[config.mk]
export PLATFORM = ihp-sg13g2
export DESIGN_NAME = pio_input_filter_flat
export DESIGN_NICKNAME = d
export VERILOG_FILES = /design/src/rtl/pio_input_filter_if.sv /design/src/rtl/pio_input_filter.sv /design/src/flat_wrapper.sv
export SDC_FILE = /design/constraint.sdc
export NUM_CORES = 1
export LEC_CHECK = 0
export ABC_AREA = 1
export BUFFER_PORTS_ARGS = -buffer_cell sg13g2_buf_1
export CAP_MARGIN = 20
export CORE_ASPECT_RATIO = 0.6
export CORE_MARGIN = 25
export CORE_UTILIZATION = 40
export DETAILED_ROUTE_END_ITERATION = 10
export GPL_TIMING_DRIVEN = 1
export PLACE_DENSITY_LB_ADDON = 0.12
export SLEW_MARGIN = 10
export SYNTH_ARGS = -nofsm -noshare
export SYNTH_HDL_FRONTEND = slang
export SYNTH_SLANG_ARGS = --single-unit
[constraint.sdc]
create_clock -name clk -period 0.8 [get_ports clk]
set_input_delay 0.08 -clock clk [delete_from_list [all_inputs] [get_ports clk]]
set_output_delay 0.08 -clock clk [all_outputs]
set_load 0.1 [all_outputs]
[src/rtl/pio_input_filter_if.sv]
// rtl/pio_input_filter_if.sv - pin, filter config and event signals of the PIO input filter
interface pio_input_filter_if #(
    parameter int pioWidth    = 10,
    parameter int filterWidth = 4
);
    logic [pioWidth-1:0]    pin_i;
    logic [filterWidth-1:0] filter_len;
    logic [pioWidth-1:0]    rise_en;
    logic [pioWidth-1:0]    fall_en;
    logic [pioWidth-1:0]    evt_clr;
    logic [pioWidth-1:0]    filtered;
    logic [pioWidth-1:0]    evt_pending;
    logic                   irq;

    modport master (
        output pin_i, filter_len, rise_en, fall_en, evt_clr,
        input  filtered, evt_pending, irq
    );

    modport slave (
        input  pin_i, filter_len, rise_en, fall_en, evt_clr,
        output filtered, evt_pending, irq
    );
endinterface

[src/rtl/pio_input_filter.sv]
// rtl/pio_input_filter.sv - per-pin synchroniser, glitch filter, edge detect and sticky event irq
module pio_input_filter #(
    parameter int pioWidth    = 10,
    parameter int filterWidth = 4,
    parameter int syncStages  = 2
) (
    input  logic              clk,
    input  logic              reset_n,
    pio_input_filter_if.slave bus
);

    logic [pioWidth-1:0]    sync_q [syncStages];
    logic [filterWidth-1:0] cnt_q  [pioWidth];
    logic [pioWidth-1:0]    filtered_q;
    logic [pioWidth-1:0]    pending_q;
    logic [pioWidth-1:0]    s;
    logic [pioWidth-1:0]    update;
    logic [pioWidth-1:0]    set;

    assign s = sync_q[syncStages-1];

    always_ff @(posedge clk or negedge reset_n) begin
        if (!reset_n) begin
            for (int k = 0; k < syncStages; k++) begin
                sync_q[k] <= '0;
            end
        end else begin
            sync_q[0] <= bus.pin_i;
            for (int k = 1; k < syncStages; k++) begin
                sync_q[k] <= sync_q[k-1];
            end
        end
    end

    // The >= compare lets a lowered filter_len take effect mid-count and keeps cnt from wrapping.
    always_comb begin
        update = '0;
        set    = '0;
        for (int i = 0; i < pioWidth; i++) begin
            update[i] = (s[i] != filtered_q[i]) && (cnt_q[i] >= bus.filter_len);
            set[i]    = update[i] && (s[i] ? bus.rise_en[i] : bus.fall_en[i]);
        end
    end

    always_ff @(posedge clk or negedge reset_n) begin
        if (!reset_n) begin
            filtered_q <= '0;
            for (int i = 0; i < pioWidth; i++) begin
                cnt_q[i] <= '0;
            end
        end else begin
            for (int i = 0; i < pioWidth; i++) begin
                if (s[i] == filtered_q[i]) begin
                    cnt_q[i] <= '0;
                end else if (update[i]) begin
                    filtered_q[i] <= s[i];
                    cnt_q[i]      <= '0;
                end else begin
                    cnt_q[i] <= cnt_q[i] + filterWidth'(1);
                end
            end
        end
    end

    // Set has priority over clear so an edge landing with a clear pulse is never lost.
    always_ff @(posedge clk or negedge reset_n) begin
        if (!reset_n) begin
            pending_q <= '0;
        end else begin
            pending_q <= set | (pending_q & ~bus.evt_clr);
        end
    end

    assign bus.filtered    = filtered_q;
    assign bus.evt_pending = pending_q;
    assign bus.irq         = |pending_q;

endmodule

[src/flat_wrapper.sv]
// flat-port wrapper written by rule: the top's interface ports become plain ports
module pio_input_filter_flat 
#(
    parameter int pioWidth    = 10,
    parameter int filterWidth = 4,
    parameter int syncStages  = 2
)
  (clk, reset_n, bus_pin_i, bus_filter_len, bus_rise_en, bus_fall_en, bus_evt_clr, bus_filtered, bus_evt_pending, bus_irq);
  pio_input_filter_if #(.pioWidth(pioWidth), .filterWidth(filterWidth)) bus_i ();
  input  logic clk;
  input  logic reset_n;
  input wire logic [$bits(bus_i.pin_i)-1:0] bus_pin_i;
  input wire logic [$bits(bus_i.filter_len)-1:0] bus_filter_len;
  input wire logic [$bits(bus_i.rise_en)-1:0] bus_rise_en;
  input wire logic [$bits(bus_i.fall_en)-1:0] bus_fall_en;
  input wire logic [$bits(bus_i.evt_clr)-1:0] bus_evt_clr;
  output wire logic [$bits(bus_i.filtered)-1:0] bus_filtered;
  output wire logic [$bits(bus_i.evt_pending)-1:0] bus_evt_pending;
  output wire logic [$bits(bus_i.irq)-1:0] bus_irq;
  assign bus_i.pin_i = bus_pin_i;
  assign bus_i.filter_len = bus_filter_len;
  assign bus_i.rise_en = bus_rise_en;
  assign bus_i.fall_en = bus_fall_en;
  assign bus_i.evt_clr = bus_evt_clr;
  assign bus_filtered = bus_i.filtered;
  assign bus_evt_pending = bus_i.evt_pending;
  assign bus_irq = bus_i.irq;
  pio_input_filter #(.pioWidth(pioWidth), .filterWidth(filterWidth), .syncStages(syncStages)) u_core (.clk(clk), .reset_n(reset_n), .bus(bus_i));
endmodule
[Yosys cells after proc, flatten, opt, wreduce, memory -nomap -nowiden]
Cells that the tools add are included.
Word-level totals
  register bits: 80
  input bits: 46
  output and inout port bits: 21
  word-level logic and storage cells: 137
Cells by class
  $add $sub $neg: 10
  order comparisons: 10
  eq/ne operators: 20
  multiplexer cells: 30
  bitwise gates (word level): 13
  reductions and logical operators: 31
Operator list (number)
  2-to-1 mux 4 bit: 20
  adder 4 x 1 -> 4 bit (second input constant): 10
  greater-or-equal comparator 4 bit: 10
  logical AND 1 bit: 20
  AND reduction 2 bit: 10
  bitwise AND 10 bit: 1
  == test 1 bit: 10
  2-to-1 mux 1 bit: 10
  inequality test 1 bit: 10
  inverter 1 bit: 10
  inverter 10 bit: 1
  OR 10 bit: 1
  OR reduction 10 bit: 1

[Longest topological paths before layout]
Gate-level depths: netlist of run 1.
  depth after elaboration: 4
  mapped depth: 10

[Worst setup path after synthesis of run 1]
OpenSTA, ideal clock, no wires.
  path kind: register to output
  start point: register u_core.pending_q[6], in the netlist u_core.bus.evt_pending[6]
  end point: output bus_irq
  arrival time: 1.296 ns
  required time: 0.720 ns
  slack: -0.576 ns
  cell stages (with the launch flop): 3
  cells stage by stage: dfrbpq_1 nor4_1 nand3_1
Between the ends
  word-level cells in the longest chain between the ends: 1
RTL lines
  start, declared: line pio_input_filter.sv:15  | logic [pioWidth-1:0] pending_q;
  start signal, assigned: line pio_input_filter.sv:70  | pending_q <= set | (pending_q & ~bus.evt_clr);
  OR reduction 10 bit: line pio_input_filter.sv:76  | assign bus.irq = |pending_q;
  end, declared: line flat_wrapper.sv:19  | output wire logic [$bits(bus_i.irq)-1:0] bus_irq;
Every way passes these cells.

[Worst setup path in the final report of run 1]
  start point: register u_core.pending_q[3], in the netlist u_core.bus.evt_pending[3]
  end point: output bus_irq
The elaborated chain is that of the path after synthesis.

==> flow_metrics.py, run 1 <==
metrics = {
    "status": {
        "run_status": "complete, but fails checks",
        "violations": "max-fanout violations, negative setup slack",
    },
    "clocking": {
        "clock_sinks": 80,
        "cts_root_buf": "buf_8",
        "tritoncts": "built",
        "htree_levels": 4,
        "insertion_delay_ns": 0.30,
        "clkTransAtPathRegs_ns": 0.03,
        "cts_buffers": 17,
        "clockBufferDepth": 2,
    },
    "yosys": {
        "netlist_area_um2": 7240,
        "yosys.cell_count.top_type": "nand2_1",
        "synth_top_cells_by_count": "nand2_1, dfrbpq_1, nor2_1",
        "netlist_instances": 445,
        "synth_ff_type": "dfrbpq_1",
        "synth-seq-cells": 80,
        "syn_nets": 491,
        "yosys.area.top_type": "dfrbpq_1",
        "yosysWarnings": 1,
        "seq_area_frac_synth": 0.541,
        "yosysTopAreaCellShare": 0.541,
        "postSynthAreaPerCell_um2": 16.3,
        "synthTopCellsByArea": "dfrbpq_1, nand2_1, nor2_1",
        "synthDistinctLibCells": 22,
    },
    "setup_path": {
        "crit_arrival_ns": 1.02,
        "worstSetupStartpointType": "flop",
        "required_ns": 0.72,
        "cp_max_fo": 2,
        "r2r-start": "u_core.cnt_q[27]",
        "crit_path_start": "u_core.bus.evt_pending[3]",
        "end_kind": "output pin",
        "reg2reg_depth": 6,
        "rrSetupSlack_ns": 0.01,
        "worstSetupEndpoint": "bus_irq",
        "critPathKind": "flop to output pin",
        "r2r-end": "u_core.cnt_q[27]",
    },
    "placed_design": {
        "hpwl_mm": 10.4,
        "post-place-ws_ns": -0.141,
        "portBuffers": 66,
        "gp_congestion": 0.521,
    },
    "detailed_routing": {
        "wl_mm": 14.2,
        "avgViaCountPerCell": 5.11,
        "drt_iter0_drc": 140,
        "ant_nets": 0,
        "num_vias": 3308,
        "wire_per_inst_um": 21.9,
        "dr.pass1.iters": 4,
        "drc": 0,
    },
    "global_route": {
        "antenna_found_initial": 0,
        "grtUsageTotal": 0.0547,
        "grt_max_degree": 17,
        "grt_pass1_wl_mm": 21.7,
        "grt_overflow": 0,
        "grt_pass1_vias": 3525,
    },
    "floorplanning": {
        "coreArea_um2": 17600,
        "start_util": 0.410,
        "die_x_um": 224,
        "rows": 27,
        "io_pins": 67,
        "tap_cells": 0,
        "dieArea_um2": 34500,
        "die_y_um": 154,
    },
    "cells_and_area": {
        "final_core_util": 0.582,
        "antenna-diode-count": 0,
        "nFillCells": 947,
        "finalNetCount": 682,
        "drive_above_1_share": 0.320,
        "syn_to_final_growth_pct": 41.9,
    },
    "timing": {
        "period_share": 1.37,
        "setup_violations": 3,
        "clock_skew_ns": 0.00337,
        "rsz0062_at_grt": "true",
        "worst_slew_pin_slew_ns": 0.172,
        "relSlewSlack": 0.931,
        "fmax_mhz": 912,
        "layout_setup_ws_ns": -0.296,
        "drv_fanout": 1,
        "hold_violations": 0,
        "drv_slew": 0,
        "min_period_ns": 1.10,
    },
    "min_path": {
        "worstHoldPathType": "primary input to flop",
    },
    "pwr": {
        "switching_power_mw": 4.47,
        "p_int_mw": 11.9,
        "powerDensity_nw_per_um2": 1590,
        "ir_drop_uv": 31100,
        "seqPwrFrac": 0.442,
        "swShare": 0.274,
        "pwr-share-comb": 0.281,
        "leakage_nw": 545,
        "clkPwrFrac": 0.277,
    },
    "flow_run": {
        "drv_cap": 0,
    },
}
==> cells by family after synthesis <==
group | share of synthesized area
compound gates | 0.0333
xor+xnor | 0.0722
buf+inv | 0.0461
flops | 0.541
simple gates | 0.307
==> final cells by class <==
class	count	area, µm²	area share
repair buffers	176	2000	0.195
multi-input cells	329	3200	0.312
clock buffers	30	844	0.0821
inverters	32	216	0.0210
flip-flops and latches	80	4010	0.390
==> sequential cells by signal, indices dropped and copies added (netlist names) <==
| signal | flops |
|---|---|
| u_core.s | 10 |
| u_core.sync_q | 10 |
| u_core.cnt_q | 40 |
| u_core.bus.evt_pending | 10 |
| u_core.bus.filtered | 10 |
==> worst min path at each step <==
stage	start	to	slack [ns]	depth (start not counted)
global placement	bus_pin_i[7]	u_core.sync_q[17]	0.16	1
detailed placement	bus_pin_i[7]	u_core.sync_q[17]	0.16	1
floorplan	bus_pin_i[0]	u_core.sync_q[10]	0.11	0
CTS	bus_rise_en[4]	u_core.bus.evt_pending[4]	0.02	5
global route	bus_rise_en[9]	u_core.bus.evt_pending[9]	0.05	5
finish	bus_rise_en[4]	u_core.bus.evt_pending[4]	0.03	5
==> critical path: stages (launching register included) <==
cell	delay [ns]
dfrbpq_2	0.19
nor4_2	0.13
buf_2	0.12
nand3_1	0.13
buf_8	0.15
==> repair_timing <==
item,CTS,global route
endpoints found under the hold margin,20,0
setup buffers,2,17
pin swaps,5,35
setup endpoints to repair,27,71
hold buffers,20,0
gates resized for setup,11,106
==> metal layers <==
metal / vias up / track usage / wire length (µm)
Metal5: - / 0 / 0
Metal4: 0 / 0 / 64
Metal3: 27 / 0.0972 / 6660
Metal2: 1422 / 0.124 / 7470
Metal1: 1859 / - / -
==> power by group through the flow <==
stage	clock network (mW)	registers, mW	logic, mW
3_3_place_gp	0	7.12	3.91
5_1_grt	4.77	7.32	4.95
2_1_floorplan	0	8.12	1.63
4_1_cts	4.59	7.09	4.14
3_5_place_dp	0	7.13	3.96
6_report	4.52	7.21	4.59
==> placed cells by master, fill, tap and decap left out, types with 3 or more instances in the layout <==
| cell type | instances |
|---|---|
| buf_2 | 15 |
| nor2b_1 | 24 |
| nand3_1 | 34 |
| nand2b_1 | 24 |
| nor2b_2 | 3 |
| nor2_2 | 19 |
| buf_16 | 19 |
| nand2_2 | 46 |
| buf_8 | 18 |
| a21oi_1 | 4 |
| o21ai_1 | 13 |
| inv_1 | 17 |
| dfrbpq_2 | 50 |
| nand2_1 | 75 |
| nand3b_1 | 10 |
| buf_1 | 117 |
| nor2_1 | 32 |
| dlygate4sd3_1 | 20 |
| xnor2_1 | 20 |
| xor2_1 | 16 |
| a22oi_1 | 4 |
| dfrbpq_1 | 30 |
| buf_4 | 17 |
| inv_2 | 13 |
==> per-stage QoR <==
step	std cells	area [µm²]	setup TNS (ns)	power, mW	hold slack (ns)
after floorplan	445	7300	-0.421	9.75	0.112
after global placement	582	8500	-3.61	11.0	0.165
after detailed placement	582	8500	-4.67	11.1	0.165
after CTS	634	9760	-0.355	15.8	0.0201
after global routing	647	10300	-1.30	17.0	0.0466
final	647	10300	-0.313	16.3	0.0342
No activity file was read; power rests on OpenSTA's default activity.
==> run 2: changes to the inputs <==
--- a/config.mk
+++ b/config.mk
@@ -9,7 +9,7 @@
 export BUFFER_PORTS_ARGS = -buffer_cell sg13g2_buf_1
 export CAP_MARGIN = 20
 export CORE_ASPECT_RATIO = 0.6
-export CORE_MARGIN = 25
+export CORE_MARGIN = 35
 export CORE_UTILIZATION = 40
 export DETAILED_ROUTE_END_ITERATION = 10
 export GPL_TIMING_DRIVEN = 1
==> flow_metrics.py, run 2 (synthesis results as in run 1) <==
metrics = {
    "status": {
        "run_status": "complete, but fails checks",
        "violations": "negative hold slack, max-fanout violations, negative setup slack",
    },
    "clocking": {
        "insertion_delay_ns": 0.30,
        "clock_sinks": 80,
        "tritoncts": "built",
        "clockBufferDepth": 2,
        "cts_root_buf": "buf_8",
        "htree_levels": 4,
        "clkTransAtPathRegs_ns": 0.03,
        "cts_buffers": 17,
    },
    "floorplanning": {
        "rows": 26,
        "io_pins": 67,
        "tap_cells": 0,
        "die_y_um": 174,
        "die_x_um": 244,
        "coreArea_um2": 17000,
        "dieArea_um2": 42500,
        "start_util": 0.425,
    },
    "cells_and_area": {
        "syn_to_final_growth_pct": 41.2,
        "register_area_um2": 4000,
        "drive_above_1_share": 0.296,
        "final_core_util": 0.600,
        "fin_cells": 651,
        "final_common_cell": "buf_1",
        "largest_register_ffs": 40,
        "multi_input_area_um2": 3180,
        "finalNetCount": 684,
        "mostFrequentLayoutCells": "buf_1, nand2_1, nand2_2",
        "top_register": "u_core.cnt_q",
        "nFillCells": 910,
        "antenna-diode-count": 0,
    },
    "detailed_routing": {
        "wl_mm": 15.0,
        "drc": 0,
        "ant_nets": 0,
        "wl_metal4_um": 52,
        "num_vias": 3328,
        "drt-metal2-wl_mm": 8.25,
        "dr.pass1.iters": 4,
        "drt_iter0_drc": 99,
        "wire_per_inst_um": 23.0,
        "dr_wl_metal3_mm": 6.67,
        "avgViaCountPerCell": 5.11,
    },
    "min_path": {
        "hold_path_end": "u_core.bus.evt_pending[6]",
        "hold_depth": 3,
        "worstHoldPathType": "primary input to flop",
        "min-delay-start": "bus_evt_clr[6]",
    },
    "pwr": {
        "p_total_mw": 16.3,
        "ir_drop_uv": 28900,
        "leakage_nw": 506,
        "powerDensity_nw_per_um2": 1590,
    },
    "setup_path": {
        "rrSetupSlack_ns": -0.04,
        "required_ns": 0.72,
        "critPathMaxStageDelay_ns": 0.20,
        "r2r-end": "u_core.bus.filtered[4]",
        "end_kind": "output pin",
        "critPathKind": "flop to output pin",
        "critPathSlowestCell": "nor4_2",
        "cp_max_fo": 2,
        "r2r-start": "u_core.cnt_q[22]",
        "reg2reg_depth": 6,
        "crit_arrival_ns": 1.01,
        "worstSetupStartpointType": "flop",
        "worstPathCellList": "nor4_2 -> nand3_1 -> buf_8",
    },
    "global_route": {
        "grt_max_degree": 17,
        "grt_pass1_wl_mm": 22.4,
        "grt_overflow": 0,
        "grtUsageTotal": 0.0463,
        "grt_pass1_vias": 3534,
        "antenna_found_initial": 0,
    },
    "placed_design": {
        "portBuffers": 66,
        "gp_congestion": 0.519,
        "post-place-cells": 584,
        "hpwl_mm": 11.4,
    },
    "timing": {
        "min_period_ns": 1.09,
        "layout_setup_ws_ns": -0.289,
        "clock_skew_ns": 0.00454,
        "setup_violations": 7,
        "period_share": 1.36,
        "worst_slew_pin_slew_ns": 0.176,
        "rsz0062_at_grt": "true",
        "hold_ws_ns": -0.00128,
        "drv_fanout": 1,
        "hold_violations": 1,
        "drv_slew": 0,
        "fmax_mhz": 918,
        "relSlewSlack": 0.930,
    },
    "flow_run": {
        "drv_cap": 0,
    },
}
run 2: cell count changes in the layout (fill, tap and decap cells not counted), sizes merged:
cell | before | now
buf | 186 | 191
dlygate4sd3 | 20 | 19
run 2: worst max-delay path by stage:
stage | startpoint | end | slack [ns] | cells past startpoint
floorplan | u_core.bus.evt_pending[6] | bus_irq | -0.42 | 2
global placement | bus_filter_len[3] | u_core.cnt_q[39] | -0.12 | 8
detailed placement | bus_filter_len[3] | u_core.cnt_q[36] | -0.12 | 8
CTS | u_core.bus.evt_pending[2] | bus_irq | -0.35 | 3
global route | u_core.bus.evt_pending[2] | bus_irq | -0.39 | 3
finish | u_core.bus.evt_pending[2] | bus_irq | -0.29 | 3
run 2: per-layer routing:
layer	global-route usage	share of wire	up-vias
Metal1	-	-	1870
Metal2	0.110	0.55	1447
Metal3	0.0782	0.45	11
Metal4	0	0.0035	0
Metal5	0	0	-
run 2: area by class of cell:
cell class	count	share of cell area
Inverter	32	0.0213
Clock buffer	32	0.0839
Sequential cell	80	0.391
Multi-Input combinational cell	329	0.311
Timing Repair Buffer	178	0.192
run 2: metrics by stage:
| step | setup slack [ns] | TNS, ns | hold slack, ns | instance area (µm²) |
|---|---|---|---|---|
| after floorplan | -0.421 | -0.421 | 0.112 | 7300 |
| after global placement | -0.116 | -4.29 | 0.164 | 8530 |
| after detailed placement | -0.124 | -4.99 | 0.164 | 8530 |
| after CTS | -0.351 | -0.359 | 0.00200 | 9770 |
| after global routing | -0.387 | -1.49 | -0.00104 | 10200 |
| final | -0.289 | -0.417 | -0.00128 | 10200 |
run 2: critical path: cells and delay by family, from the launching register on:
family                 cells  cell delay, ns
buffers and inverters      1            0.15
flip-flops                 1            0.18
AND/OR/NAND/NOR            2            0.38
run 2: repair_timing:
item / CTS / global route
gates resized for setup: 13 / 91
pin swaps: 8 / 25
hold buffers: 19 / 0
endpoints found under the setup margin: 20 / 75
setup buffers: 2 / 15
gates cloned: 0 / 0
hold endpoints to repair: 19 / 0
run 2: where the power goes:
part	total [mW]	internal (mW)	switching, mW
registers	7.18	6.65	0.533
logic	4.51	1.94	2.56
clock network	4.56	3.20	1.36
total	16.3	11.8	4.46
==> run 3: changes to the inputs <==
--- a/config.mk
+++ b/config.mk
@@ -8,7 +8,7 @@
 export ABC_AREA = 1
 export BUFFER_PORTS_ARGS = -buffer_cell sg13g2_buf_1
 export CAP_MARGIN = 20
-export CORE_ASPECT_RATIO = 0.6
+export CORE_ASPECT_RATIO = 1.5
 export CORE_MARGIN = 35
 export CORE_UTILIZATION = 40
 export DETAILED_ROUTE_END_ITERATION = 10
==> flow_metrics.py, run 3 (synthesis results as in run 1) <==
metrics = {
    "status": {
        "run_status": "complete, but fails checks",
        "violations": "max-fanout violations, negative setup slack",
    },
    "floorplanning": {
        "start_util": 0.417,
        "coreArea_um2": 17400,
        "die_x_um": 180,
        "die_y_um": 235,
        "tap_cells": 0,
        "io_pins": 67,
        "dieArea_um2": 42200,
        "rows": 42,
    },
    "placed_design": {
        "hpwl_mm": 11.0,
        "placed_area_um2": 8600,
        "portBuffers": 66,
        "post-place-ws_ns": -0.131,
        "post-place-cells": 579,
        "gp_congestion": 0.520,
    },
    "timing": {
        "drv_slew": 0,
        "layout_setup_ws_ns": -0.259,
        "fmax_mhz": 945,
        "relSlewSlack": 0.901,
        "setup_tns_ns": -0.267,
        "drv_fanout": 1,
        "min_period_ns": 1.06,
        "period_share": 1.32,
        "worst_slew_pin_slew_ns": 0.247,
        "hold_violations": 0,
        "hold_ws_ns": 0.0356,
        "rsz0062_at_grt": "true",
        "setup_violations": 2,
        "clock_skew_ns": 0.00676,
    },
    "setup_path": {
        "rrSetupSlack_ns": -0.01,
        "critPathSlowestCell": "dfrbpq_2",
        "required_ns": 0.72,
        "worstSetupEndpoint": "bus_irq",
        "worstSetupStartpointType": "flop",
        "worstPathCellList": "nor4_2 -> buf_2 -> nand3_1 -> buf_8",
        "end_kind": "output pin",
        "cp_max_fo": 2,
        "critPathTopFamily": "buffers and inverters",
        "crit_path_start": "u_core.bus.evt_pending[2]",
        "path_depth": 4,
        "critPathMaxStageDelay_ns": 0.19,
        "r2r-end": "u_core.cnt_q[10]",
        "critPathKind": "flop to output pin",
        "cp_num_buf_inv": 2,
        "r2r-start": "u_core.cnt_q[10]",
        "reg2reg_depth": 5,
        "crit_arrival_ns": 0.98,
    },
    "detailed_routing": {
        "wl_mm": 14.1,
        "ant_nets": 0,
        "drt_iter0_drc": 115,
        "wire_per_inst_um": 22.0,
        "dr.pass1.iters": 4,
        "drc": 0,
        "avgViaCountPerCell": 5.01,
        "num_vias": 3216,
    },
    "cells_and_area": {
        "top_register": "u_core.cnt_q",
        "fin_cells": 642,
        "stdcell_area_um2": 10200,
        "drive_above_1_share": 0.285,
        "syn_to_final_growth_pct": 41.2,
        "finalNetCount": 675,
        "antenna-diode-count": 0,
        "nFillCells": 945,
        "largest_register_ffs": 40,
        "mostFrequentLayoutCells": "buf_1, nand2_1, nand2_2",
        "final_common_cell": "buf_1",
    },
    "pwr": {
        "leakage_nw": 529,
        "ir_drop_uv": 19500,
        "powerDensity_nw_per_um2": 1570,
    },
    "clocking": {
        "clkTransAtPathRegs_ns": 0.03,
        "tritoncts": "built",
        "insertion_delay_ns": 0.30,
        "htree_levels": 4,
        "clockBufferDepth": 2,
        "cts_root_buf": "buf_8",
        "clock_sinks": 80,
        "cts_buffers": 17,
    },
    "global_route": {
        "grt_pass1_vias": 3378,
        "grt_pass1_wl_mm": 21.6,
        "antenna_found_initial": 0,
        "grtUsageTotal": 0.0460,
        "grt_max_degree": 17,
        "grt_overflow": 0,
    },
    "flow_run": {
        "drv_cap": 0,
    },
    "min_path": {
        "min-delay-start": "bus_rise_en[4]",
        "worstHoldPathType": "primary input to flop",
    },
}
-- run 3: cell count changes in the layout (fill, tap and decap cells not counted), moves of 3 or more --
| cell | previous run | this run |
|---|---|---|
| buf_4 | 9 | 15 |
| dfrbpq_2 | 44 | 40 |
| inv_2 | 11 | 8 |
| dfrbpq_1 | 36 | 40 |
| inv_1 | 18 | 21 |
| nand2_2 | 47 | 41 |
| nand2_1 | 74 | 80 |
| buf_2 | 16 | 10 |
| buf_1 | 124 | 112 |
-- run 3: worst register-to-register path, stage by stage, from the launching register on --
cell and delay (ns):
dfrbpq_2 0.21, nand2_2 0.06, nor2b_2 0.09, nand2_2 0.04
nand3_1 0.17, nor2_1 0.10
-- run 3: where the power goes --
group	internal (mW)	switching, mW
clock network	3.20	1.31
registers	6.64	0.494
logic	1.91	2.54
-- run 3: area by class of cell --
cell class	instances	area (µm²)	area share
Clock buffer	32	858	0.0839
Timing Repair Buffer	169	2000	0.195
Sequential cell	80	3990	0.390
Inverter	32	212	0.0208
Multi-Input combinational cell	329	3160	0.309
-- run 3: what timing repair did --
action                     CTS  global route
setup endpoints to repair   22            64
resized for setup           20            67
hold endpoints to repair    20             0
hold buffers                20             0
setup buffers                4            10
pin swaps                    6            25
-- run 3: worst min-delay path by stage --
stage	cells past startpoint	end	slack, ns
2_1_floorplan	0	u_core.sync_q[10]	0.11
3_3_place_gp	1	u_core.sync_q[14]	0.17
3_5_place_dp	1	u_core.sync_q[19]	0.16
4_1_cts	5	u_core.bus.evt_pending[4]	0.02
5_1_grt	5	u_core.bus.evt_pending[3]	0.05
6_report	5	u_core.bus.evt_pending[4]	0.04
-- run 3: routing by layer --
| layer | GRT usage | wire length, µm | vias to the layer above |
|---|---|---|---|
| Metal1 | - | - | 1847 |
| Metal2 | 0.128 | 8790 | 1349 |
| Metal3 | 0.0627 | 5230 | 20 |
| Metal4 | 0 | 104 | 0 |
| Metal5 | 0 | 0 | - |
-- run 3: per-stage QoR --
step	power, mW	util
after floorplan	9.75	-
after global placement	11.0	0.495
after detailed placement	11.1	0.495
after CTS	15.9	0.570
after global routing	16.8	0.588
final	16.1	0.588
